<file path="src/rtl/piso_pkg.sv">
// Shared types and constants for the PISO serializer.
// Build with PISO_PARITY_EN defined to add the trailing even-parity state.
package piso_pkg;

  localparam int DEFAULT_WIDTH = 4;

  typedef enum logic [1:0] {
    IDLE  = 2'd0,
`ifdef PISO_PARITY_EN
    SHIFT = 2'd1,
    PAR   = 2'd2
`else
    SHIFT = 2'd1
`endif
  } state_e;

endpackage

</file>
<file path="src/rtl/piso_serializer.sv">
// Parallel-in serial-out shifter: first bit one cycle after acceptance, gapless back-to-back words.
// Optional macro PISO_PARITY_EN appends an even-parity bit after each word.
module piso_serializer
  import piso_pkg::*;
#(
  parameter int WIDTH     = DEFAULT_WIDTH,
  parameter bit MSB_FIRST = 1'b1
) (
  input  logic             clk,
  input  logic             rst,
  input  logic             in_valid,
  output logic             in_ready,
  input  logic [WIDTH-1:0] parallel_in,
  output logic             serial_out,
  output logic             serial_valid,
  output logic             busy,
  output logic             done
);

  localparam int CNT_W = $clog2(WIDTH);
  localparam logic [CNT_W-1:0] LAST_IDX = CNT_W'(WIDTH - 1);

  state_e             state_q, state_d;
  logic [WIDTH-1:0]   shreg_q, shreg_d;
  logic [CNT_W-1:0]   cnt_q, cnt_d;
  logic               serial_out_q, serial_out_d;
  logic               serial_valid_q, serial_valid_d;
`ifdef PISO_PARITY_EN
  logic               par_q, par_d;
`endif

  logic last_bit;
  logic accept;

  always_comb begin
    // The cycle carrying a word's final bit is also its hand-off window.
`ifdef PISO_PARITY_EN
    last_bit = (state_q == PAR);
`else
    last_bit = (state_q == SHIFT) && (cnt_q == LAST_IDX);
`endif
    in_ready = !rst && ((state_q == IDLE) || last_bit);
    accept   = in_valid && in_ready;

    state_d        = state_q;
    shreg_d        = shreg_q;
    cnt_d          = cnt_q;
    serial_out_d   = 1'b0;
    serial_valid_d = 1'b0;
`ifdef PISO_PARITY_EN
    par_d          = par_q;
`endif

    if (accept) begin
      state_d        = SHIFT;
      cnt_d          = '0;
      serial_valid_d = 1'b1;
`ifdef PISO_PARITY_EN
      par_d          = ^parallel_in;
`endif
      if (MSB_FIRST) begin
        serial_out_d = parallel_in[WIDTH-1];
        shreg_d      = parallel_in << 1;
      end else begin
        serial_out_d = parallel_in[0];
        shreg_d      = parallel_in >> 1;
      end
    end else begin
      case (state_q)
        SHIFT: begin
          if (cnt_q == LAST_IDX) begin
`ifdef PISO_PARITY_EN
            state_d        = PAR;
            serial_out_d   = par_q;
            serial_valid_d = 1'b1;
`else
            state_d        = IDLE;
`endif
          end else begin
            cnt_d          = cnt_q + CNT_W'(1);
            serial_valid_d = 1'b1;
            if (MSB_FIRST) begin
              serial_out_d = shreg_q[WIDTH-1];
              shreg_d      = shreg_q << 1;
            end else begin
              serial_out_d = shreg_q[0];
              shreg_d      = shreg_q >> 1;
            end
          end
        end
        default: state_d = IDLE;
      endcase
    end
  end

  always_ff @(posedge clk or posedge rst) begin
    if (rst) begin
      state_q        <= IDLE;
      shreg_q        <= '0;
      cnt_q          <= '0;
      serial_out_q   <= 1'b0;
      serial_valid_q <= 1'b0;
`ifdef PISO_PARITY_EN
      par_q          <= 1'b0;
`endif
    end else begin
      state_q        <= state_d;
      shreg_q        <= shreg_d;
      cnt_q          <= cnt_d;
      serial_out_q   <= serial_out_d;
      serial_valid_q <= serial_valid_d;
`ifdef PISO_PARITY_EN
      par_q          <= par_d;
`endif
    end
  end

  assign serial_out   = serial_out_q;
  assign serial_valid = serial_valid_q;
  assign busy         = (state_q != IDLE);
  assign done         = last_bit;

endmodule

</file>
<file path="config.mk">
export PLATFORM = ihp-sg13g2
export DESIGN_NAME = piso_serializer
export DESIGN_NICKNAME = d
export VERILOG_FILES = /design/src/rtl/piso_pkg.sv /design/src/rtl/piso_serializer.sv
export SDC_FILE = /design/constraint.sdc
export NUM_CORES = 1
export LEC_CHECK = 0
export ABC_CLOCK_PERIOD_IN_PS = 1100
export BUFFER_PORTS_ARGS = -buffer_cell sg13g2_buf_2
export CORE_AREA = 18 18 81 84
export DETAILED_ROUTE_END_ITERATION = 10
export DIE_AREA = 0 0 99 102
export GPL_TIMING_DRIVEN = 0
export PLACE_DENSITY = 0.31
export SLEW_MARGIN = 0
export SYNTH_ARGS = -nofsm -noshare
export SYNTH_HDL_FRONTEND = slang
export SYNTH_SLANG_ARGS = --single-unit
</file>
<file path="constraint.sdc">
create_clock -name clk -period 1.1 [get_ports clk]
set_clock_uncertainty 0.2 [all_clocks]
set_input_delay 0.055 -clock clk [delete_from_list [all_inputs] [get_ports clk]]
set_output_delay 0.055 -clock clk [all_outputs]
set_load 0.01 [all_outputs]
</file>
==> results of run 1 <==
[flip-flops by register name, indices dropped and copies added, names as in the netlist]
name	cells
serial_valid	1
state_q	1
shreg_q	3
serial_out	1
cnt_q	2
[routing by layer]
layer   vias to the layer above  part of all wire  wire length [microns]  global-route usage
Metal1                      157                 -                      -                   -
Metal2                      127              0.42                    515              0.0381
Metal3                        0              0.57                    696              0.0431
Metal4                        0                 0                      0                   0
Metal5                        -                 0                      0                   0
[final cells by class]
| type | instances | share of cell area |
|---|---|---|
| Clock buffer | 3 | 0.0301 |
| Multi-Input combinational cell | 21 | 0.281 |
| Timing Repair Buffer | 18 | 0.237 |
| Inverter | 3 | 0.0181 |
| Sequential cell | 8 | 0.434 |
[cells in the final DEF (no fill, tap or decap)]
| master | netlist | layout |
|---|---|---|
| a22oi_1 | 2 | 2 |
| dfrbpq_1 | 8 | 8 |
| inv_1 | 3 | 3 |
| a21oi_1 | 2 | 2 |
| and3_1 | 1 | 1 |
| xor2_1 | 1 | 1 |
| nor2b_2 | 1 | 1 |
| nand2_1 | 5 | 5 |
| mux2_1 | 6 | 6 |
| nand2_2 | 1 | 1 |
| buf_2 | 0 | 14 |
| dlygate4sd3_1 | 0 | 7 |
| nand2b_1 | 1 | 1 |
| and2_1 | 1 | 1 |
[metrics by stage]
| step | util | hold WS, ns | worst slack [ns] | cell area, sq um |
|---|---|---|---|---|
| finish | 0.225 | 0.0391 | 0.117 | 904 |
| detailed placement | 0.190 | 0.0311 | 0.146 | 762 |
| CTS | 0.225 | 0.0417 | 0.105 | 904 |
| floorplan | - | -0.0547 | 0.241 | 662 |
| global route | 0.225 | 0.0481 | 0.0638 | 904 |
| global placement | 0.190 | 0.0366 | 0.138 | 762 |
[logic make-up (layout without fill, tap and decap cells)]
family | Yosys count | after routing
compound gates | 4 | 4
buf+inv | 3 | 24
xor+xnor | 1 | 1
flops | 8 | 8
mux | 6 | 6
simple gates | 10 | 10
[final timing paths]
kind / start / to / slack, ns / depth (start not counted)
setup / recovery: in_valid / shreg_q[1] / 0.12 / 5
hold / removal: rst / cnt_q[0] / 0.04 / 4
setup reg to reg: cnt_q[1] / serial_out / 0.16 / 3
hold reg to reg: shreg_q[1] / shreg_q[1] / 0.09 / 2
max in group asynchronous: rst / cnt_q[1] / 0.56 / 2
min in group asynchronous: rst / shreg_q[2] / 0.12 / 2
[worst max-delay path: stages]
cell and delay, ns:
buf_2 0.06, nor2b_2 0.16, dlygate4sd3_1 0.41, nand2_1 0.06, a22oi_1 0.07
[where the power goes]
| part | total, uW | internal (uW) | switching (uW) |
|---|---|---|---|
| registers | 637 | 571 | 66.2 |
| clock network | 116 | 53.9 | 62.1 |
| logic | 297 | 180 | 118 |
==> results.cfg, run 1 <==
[cts]
cts_tree = done
cts.clk_slew.worst_paths_ns = 0.05
clk_path_buf_depth = 2
cts_made_buffers = 3
post_cts.repair.setup_buffers = 0
cts_resized = 0
root_buffer = buf_2
hold_buffers = 7
h-tree-depth = 1
clock_sinks = 8
clkLatencyLatePin_ns = 0.15

[grt]
grt_first_pass_wirelength_microns = 2090
gr-usage-all-layers = 0.0205
grt_pass1_vias = 341
grt_max_degree = 9
antenna_found_initial = 0
overflow = 0

[detailed_routing]
post_drt_wl_per_cell_microns = 22.9
antenna_left = 0
routed_wl_microns = 1210
route.detailed.drc = 0
via_per_inst = 5.36
vias = 284
dr.pass1.iters = 3
drtIter0Drc = 14

[logic_synthesis]
synth_area_leaders = dfrbpq_1 (59%), mux2_1 (16%), nand2_1 (5.5%)
synth_mux_area_frac = 0.164
synth_cell_types = 12
yosysTopAreaCellShare = 0.592
synth_comb_area_leader = multiplexers
netlist_area_sq_um = 662
synth-xor-area-share = 0.0219
yosys-top-cells-count = dfrbpq_1 (8), mux2_1 (6), nand2_1 (5), inv_1 (3)
syn-num-nets = 39
syn_avg_cell_area_sq_um = 20.7
synth_compound_area_frac = 0.0602
synth-simple-area-share = 0.137
post-synth-top-count-cell = dfrbpq_1
synthFlopType = dfrbpq_1
synth_warnings = 1
yosysSeqAreaShare = 0.592
ys_ff_latch = 8
yosysTopAreaCell = dfrbpq_1
postSynthCellCount = 32

[outcome]
status = complete, no violations

[layout]
area.sequential_sq_um = 392
fill_cells = 289
fin_nets = 62
insertedDiodeCount = 0
instances_no_fill = 53
multi_input_area_sq_um = 254
area_growth_pct = 36.4
layout-drive-gt1-share = 0.302

[pwr]
p_leak_uw = 0.198
power_density_mw_per_mm2 = 1160
peakVddDrop_mv = 1.63
total_power_uw = 1050

[timing]
fin_crit_sh = 0.894
rsz0062_at_grt = no
worstMarginPinSlew_ns = 0.226
finalMaxSlewViolations = 0
hold_viol_final = 0
slew_headroom = 0.910
setup_viol = 0
clock.fmax_mhz = 1020
setup_tns_ns = 0
drv_fanout = 0
fin_crit_ns = 0.983

[critical_path]
criticalPathCategory = input pin to register
worstSetupEndpointType = register
critPathMaxFanout = 5
cp-start-kind = input pin
worstPathRequired_ns = 0.93
worstPathArrival_ns = 0.81

[run]
maxCapViolations = 0

[placement]
dpl.cell_count = 43
gp_congestion = 0.476
place_hpwl_microns = 914
portBuffers = 11

[die]
core_sq_mm = 0.00401
rows = 17
start_util = 0.165
dieWidth_microns = 99
die_h_microns = 102
tap_cells = 0
dieArea_sq_mm = 0.0101
num_io_pins = 12

[hold_path]
hold_class = input pin to register
No activity file was read; power rests on OpenSTA's default activity.
==> run 2: changes to the inputs <==
--- a/config.mk
+++ b/config.mk
@@ -8,6 +8,7 @@
 export ABC_CLOCK_PERIOD_IN_PS = 1100
 export BUFFER_PORTS_ARGS = -buffer_cell sg13g2_buf_2
 export CORE_AREA = 18 18 81 84
+export CTS_BUF_LIST = sg13g2_buf_8
 export DETAILED_ROUTE_END_ITERATION = 10
 export DIE_AREA = 0 0 99 102
 export GPL_TIMING_DRIVEN = 0
==> results.cfg, run 2 (synthesis results as in run 1) <==
[die]
start_util = 0.165
dieWidth_microns = 99
core_sq_mm = 0.00401
rows = 17
die_h_microns = 102
num_io_pins = 12
tap_cells = 0
dieArea_sq_mm = 0.0101

[critical_path]
r2r_start = cnt_q[1]
critPathMaxFanout = 4
reg2reg_slack_ns = 0.16
criticalPathCategory = input pin to register
cp-start-kind = input pin
timing.rr.end = serial_out
reg2reg_depth = 3
worstSetupEndpointType = register
worstPathArrival_ns = 0.75
worstPathRequired_ns = 0.90

[detailed_routing]
highest_layer = Metal3
via_per_inst = 5.71
route.detailed.drc = 0
dr.pass1.iters = 2
drtIter0Drc = 29
antenna_left = 0
wl_metal3_microns = 703
routed-wl-metal4_microns = 0
vias = 280
wl_metal2_microns = 475
routed_wl_microns = 1180
post_drt_wl_per_cell_microns = 24.0

[timing]
rsz0062_at_grt = no
clock.fmax_mhz = 1060
fin_crit_ns = 0.944
drv_fanout = 0
slew_headroom = 0.911
finalMaxSlewViolations = 0
worstMarginPinSlew_ns = 0.222
setup_ws_ns = 0.156
setup_viol = 0
setup_tns_ns = 0
hold_viol_final = 0
fin_crit_sh = 0.858

[hold_path]
hold_class = input pin to register
min_from = rst
holdPathStages = 4
holdPathEnd = shreg_q[1]

[layout]
layout-drive-gt1-share = 0.327
area.sequential_sq_um = 392
layout_common_cells = buf_2 (11), dfrbpq_1 (8), mux2_1 (6)
reg_top3 = shreg_q x3, cnt_q x2
fill_cells = 285
area_growth_pct = 33.2
fin_nets = 58
final_common_cell = buf_2
regMostFlops = shreg_q
multi_input_area_sq_um = 254
insertedDiodeCount = 0
largest_reg_flops = 3

[pwr]
power_density_mw_per_mm2 = 1370
total_power_uw = 1210
p_leak_uw = 0.200
peakVddDrop_mv = 4.37

[cts]
cts_resized = 0
h-tree-depth = 1
clk_path_buf_depth = 2
cts_made_buffers = 3
clkLatencyLatePin_ns = 0.12
clock_sinks = 8
cts_tree = done
cts.clk_slew.worst_paths_ns = 0.02
root_buffer = buf_8

[grt]
overflow = 0
grt_max_degree = 9
grt_pass1_vias = 321
antenna_found_initial = 0
grt_first_pass_wirelength_microns = 2030
gr-usage-all-layers = 0.0199

[placement]
pre_cts_slack_ns = 0.146
gp_congestion = 0.476
portBuffers = 11
place_hpwl_microns = 914

[outcome]
status = complete, no violations

[run]
maxCapViolations = 0
## run 2: cell count changes in the layout (fill, tap and decap cells not counted), sizes merged
cell and delta:
dlygate4sd3 -4
## run 2: routing by layer
| metal | GRT usage | up-vias |
|---|---|---|
| Metal5 | 0 | - |
| Metal4 | 0 | 0 |
| Metal3 | 0.0420 | 0 |
| Metal2 | 0.0367 | 130 |
| Metal1 | - | 150 |
## run 2: timing repair
action / CTS / global route
hold buffers: 3 / 0
endpoints found under the setup margin: 0 / 0
endpoints found under the hold margin: 4 / 0
setup buffers: 0 / 0
## run 2: area by class of cell
cell class | instances | share of cell area
Sequential cell | 8 | 0.444
Multi-Input combinational cell | 21 | 0.288
Timing Repair Buffer | 14 | 0.169
Clock buffer | 3 | 0.0802
Inverter | 3 | 0.0185
## run 2: through the flow
stage	utilization	area [sq um]	std cells	hold slack (ns)
3_5_place_dp	0.190	762	43	0.0311
2_1_floorplan	-	662	32	-0.0547
3_3_place_gp	0.190	762	43	0.0366
6_report	0.220	882	49	0.00354
5_1_grt	0.220	882	49	0.0177
4_1_cts	0.220	882	49	0.0101
## run 2: power by group
part | switching, uW | total (uW) | internal (uW)
sequential | 66.3 | 640 | 574
combinational | 118 | 290 | 172
clock | 76.7 | 277 | 200
## run 2: critical path: stages
cell,delay [ns]
buf_2,0.05
dlygate4sd3_1,0.36
nand2b_1,0.12
a22oi_1,0.11
inv_1,0.04
## run 2: worst max-delay path by stage
stage | start | endpoint | slack, ns | depth (start not counted)
final | in_valid | cnt_q[1] | 0.16 | 5
after global routing | cnt_q[1] | serial_out | 0.07 | 3
after CTS | cnt_q[1] | serial_out | 0.14 | 3
after detailed placement | cnt_q[1] | serial_out | 0.15 | 3
after global placement | cnt_q[1] | serial_out | 0.14 | 3
after floorplan | cnt_q[1] | shreg_q[2] | 0.24 | 3
==> run 3: changes to the inputs <==
--- a/config.mk
+++ b/config.mk
@@ -5,10 +5,11 @@
 export SDC_FILE = /design/constraint.sdc
 export NUM_CORES = 1
 export LEC_CHECK = 0
-export ABC_CLOCK_PERIOD_IN_PS = 1100
+export ABC_CLOCK_PERIOD_IN_PS = 920
 export BUFFER_PORTS_ARGS = -buffer_cell sg13g2_buf_2
 export CORE_AREA = 18 18 81 84
 export CTS_BUF_LIST = sg13g2_buf_8
+export CTS_CLUSTER_SIZE = 5
 export DETAILED_ROUTE_END_ITERATION = 10
 export DIE_AREA = 0 0 99 102
 export GPL_TIMING_DRIVEN = 0
==> constraint.sdc (replaced) <==
create_clock -name clk -period 0.92 [get_ports clk]
set_clock_uncertainty 0.2 [all_clocks]
set_input_delay 0.046 -clock clk [delete_from_list [all_inputs] [get_ports clk]]
set_output_delay 0.046 -clock clk [all_outputs]
set_load 0.01 [all_outputs]
==> results.cfg, run 3 (synthesis results as in run 1) <==
[die]
core_sq_mm = 0.00401
rows = 17
tap_cells = 0
dieWidth_microns = 99
start_util = 0.165
dieArea_sq_mm = 0.0101
num_io_pins = 12
die_h_microns = 102

[cts]
cts_made_buffers = 3
cts_tree = done
clkLatencyLatePin_ns = 0.12
clock_sinks = 8
cts.clk_slew.worst_paths_ns = 0.02
clk_path_buf_depth = 2
h-tree-depth = 1
root_buffer = buf_8

[detailed_routing]
antenna_left = 0
dr.pass1.iters = 3
route.detailed.drc = 0
drtIter0Drc = 31
via_per_inst = 5.49
post_drt_wl_per_cell_microns = 23.5
routed_wl_microns = 1200
vias = 280

[outcome]
status = finished, violations left
violations = hold timing

[timing]
hold_slack_ns = -0.00586
fin_crit_ns = 0.851
setup_tns_ns = 0
setup_ws_ns = 0.0689
clock.fmax_mhz = 1170
hold_viol_final = 1
rsz0062_at_grt = no
finalMaxSlewViolations = 0
setup_viol = 0
worstMarginPinSlew_ns = 0.226
drv_fanout = 0
slew_headroom = 0.910
fin_crit_sh = 0.925

[layout]
layout_common_cells = buf_2 (11), mux2_1 (6), dfrbpq_1 (5)
regMostFlops = shreg_q
fill_cells = 288
layout-drive-gt1-share = 0.392
area.sequential_sq_um = 397
final_common_cell = buf_2
multi_input_area_sq_um = 258
area_growth_pct = 36.4
reg_top3 = shreg_q x3, cnt_q x2
fin_nets = 60
postLayoutCoreUtil = 0.225
insertedDiodeCount = 0
largest_reg_flops = 3

[critical_path]
worstPathRequired_ns = 0.72
criticalPathCategory = register to register
worstPathArrival_ns = 0.65
cp-start-kind = register
reg2reg_slack_ns = 0.07
timing.rr.end = serial_out
critPathMaxFanout = 5
reg2reg_depth = 3
worstSetupEndpointType = register
r2r_start = cnt_q[1]

[grt]
grt_first_pass_wirelength_microns = 2040
grt_pass1_vias = 329
grt_max_degree = 9
antenna_found_initial = 0
gr-usage-all-layers = 0.0200
overflow = 0

[placement]
gp_congestion = 0.476
pre_cts_slack_ns = -0.0337
place_hpwl_microns = 914
portBuffers = 11

[hold_path]
min_from = rst
hold_class = input pin to register
holdPathEnd = shreg_q[1]
holdPathStages = 4

[pwr]
peakVddDrop_mv = 5.55
p_leak_uw = 0.198
power_density_mw_per_mm2 = 1650

[run]
maxCapViolations = 0
-- run 3: cell types whose count changed in the layout (fill, tap and decap cells not counted) --
cell           change
nand2_2            +1
nand2_1            -1
dfrbpq_1           -3
dlygate4sd2_1      +1
dlygate4sd3_1      -1
buf_1              +2
dfrbpq_2           +3
-- run 3: critical path, stage by stage, from the launching register on --
cell and delay, ns:
dfrbpq_2 0.21, nand2_2 0.08, nand2_2 0.08, mux2_1 0.17
-- run 3: how the worst max path moves through the flow --
stage,slack (ns),cells after the start,from,end
floorplan,0.06,3,cnt_q[1],shreg_q[2]
global placement,-0.04,3,cnt_q[1],serial_out
detailed placement,-0.03,3,cnt_q[1],serial_out
CTS,0.00005,3,cnt_q[1],serial_out
global route,0.01,3,cnt_q[1],serial_out
finish,0.07,3,cnt_q[1],serial_out
-- run 3: metrics by stage --
step	area [sq um]	total power, uW	instances	hold slack [ns]
2_1_floorplan	662	988	32	-0.0727
3_3_place_gp	762	1120	43	0.0276
3_5_place_dp	762	1120	43	0.0221
4_1_cts	885	1470	49	0.00107
5_1_grt	904	1580	51	0.00871
6_report	904	1490	51	-0.00586
-- run 3: per-layer routing --
| layer | GRT usage | part of all wire | vias to the layer above | wire length, microns |
|---|---|---|---|---|
| Metal5 | 0 | 0 | - | 0 |
| Metal4 | 0 | 0 | 0 | 0 |
| Metal3 | 0.0431 | 0.58 | 0 | 697 |
| Metal2 | 0.0357 | 0.42 | 126 | 502 |
| Metal1 | - | - | 154 | - |
-- run 3: cell type report --
cell class	instances	share of cell area
Multi-Input combinational cell	21	0.285
Clock buffer	3	0.0783
Inverter	3	0.0181
Sequential cell	8	0.440
Timing Repair Buffer	16	0.179
-- run 3: timing repair --
action / in CTS / in global routing
endpoints found under the setup margin: 3 / 6
hold buffers: 3 / 0
setup buffers: 0 / 2
pin swaps: 0 / 1
endpoints found under the hold margin: 4 / 0
resized for setup: 1 / 4
cloned: 0 / 0
-- run 3: where the power goes --
part           total (uW)  switching [uW]  internal, uW
logic                 372             148           224
registers             784            84.5           699
clock network         331            91.8           239
total                1490             324          1160
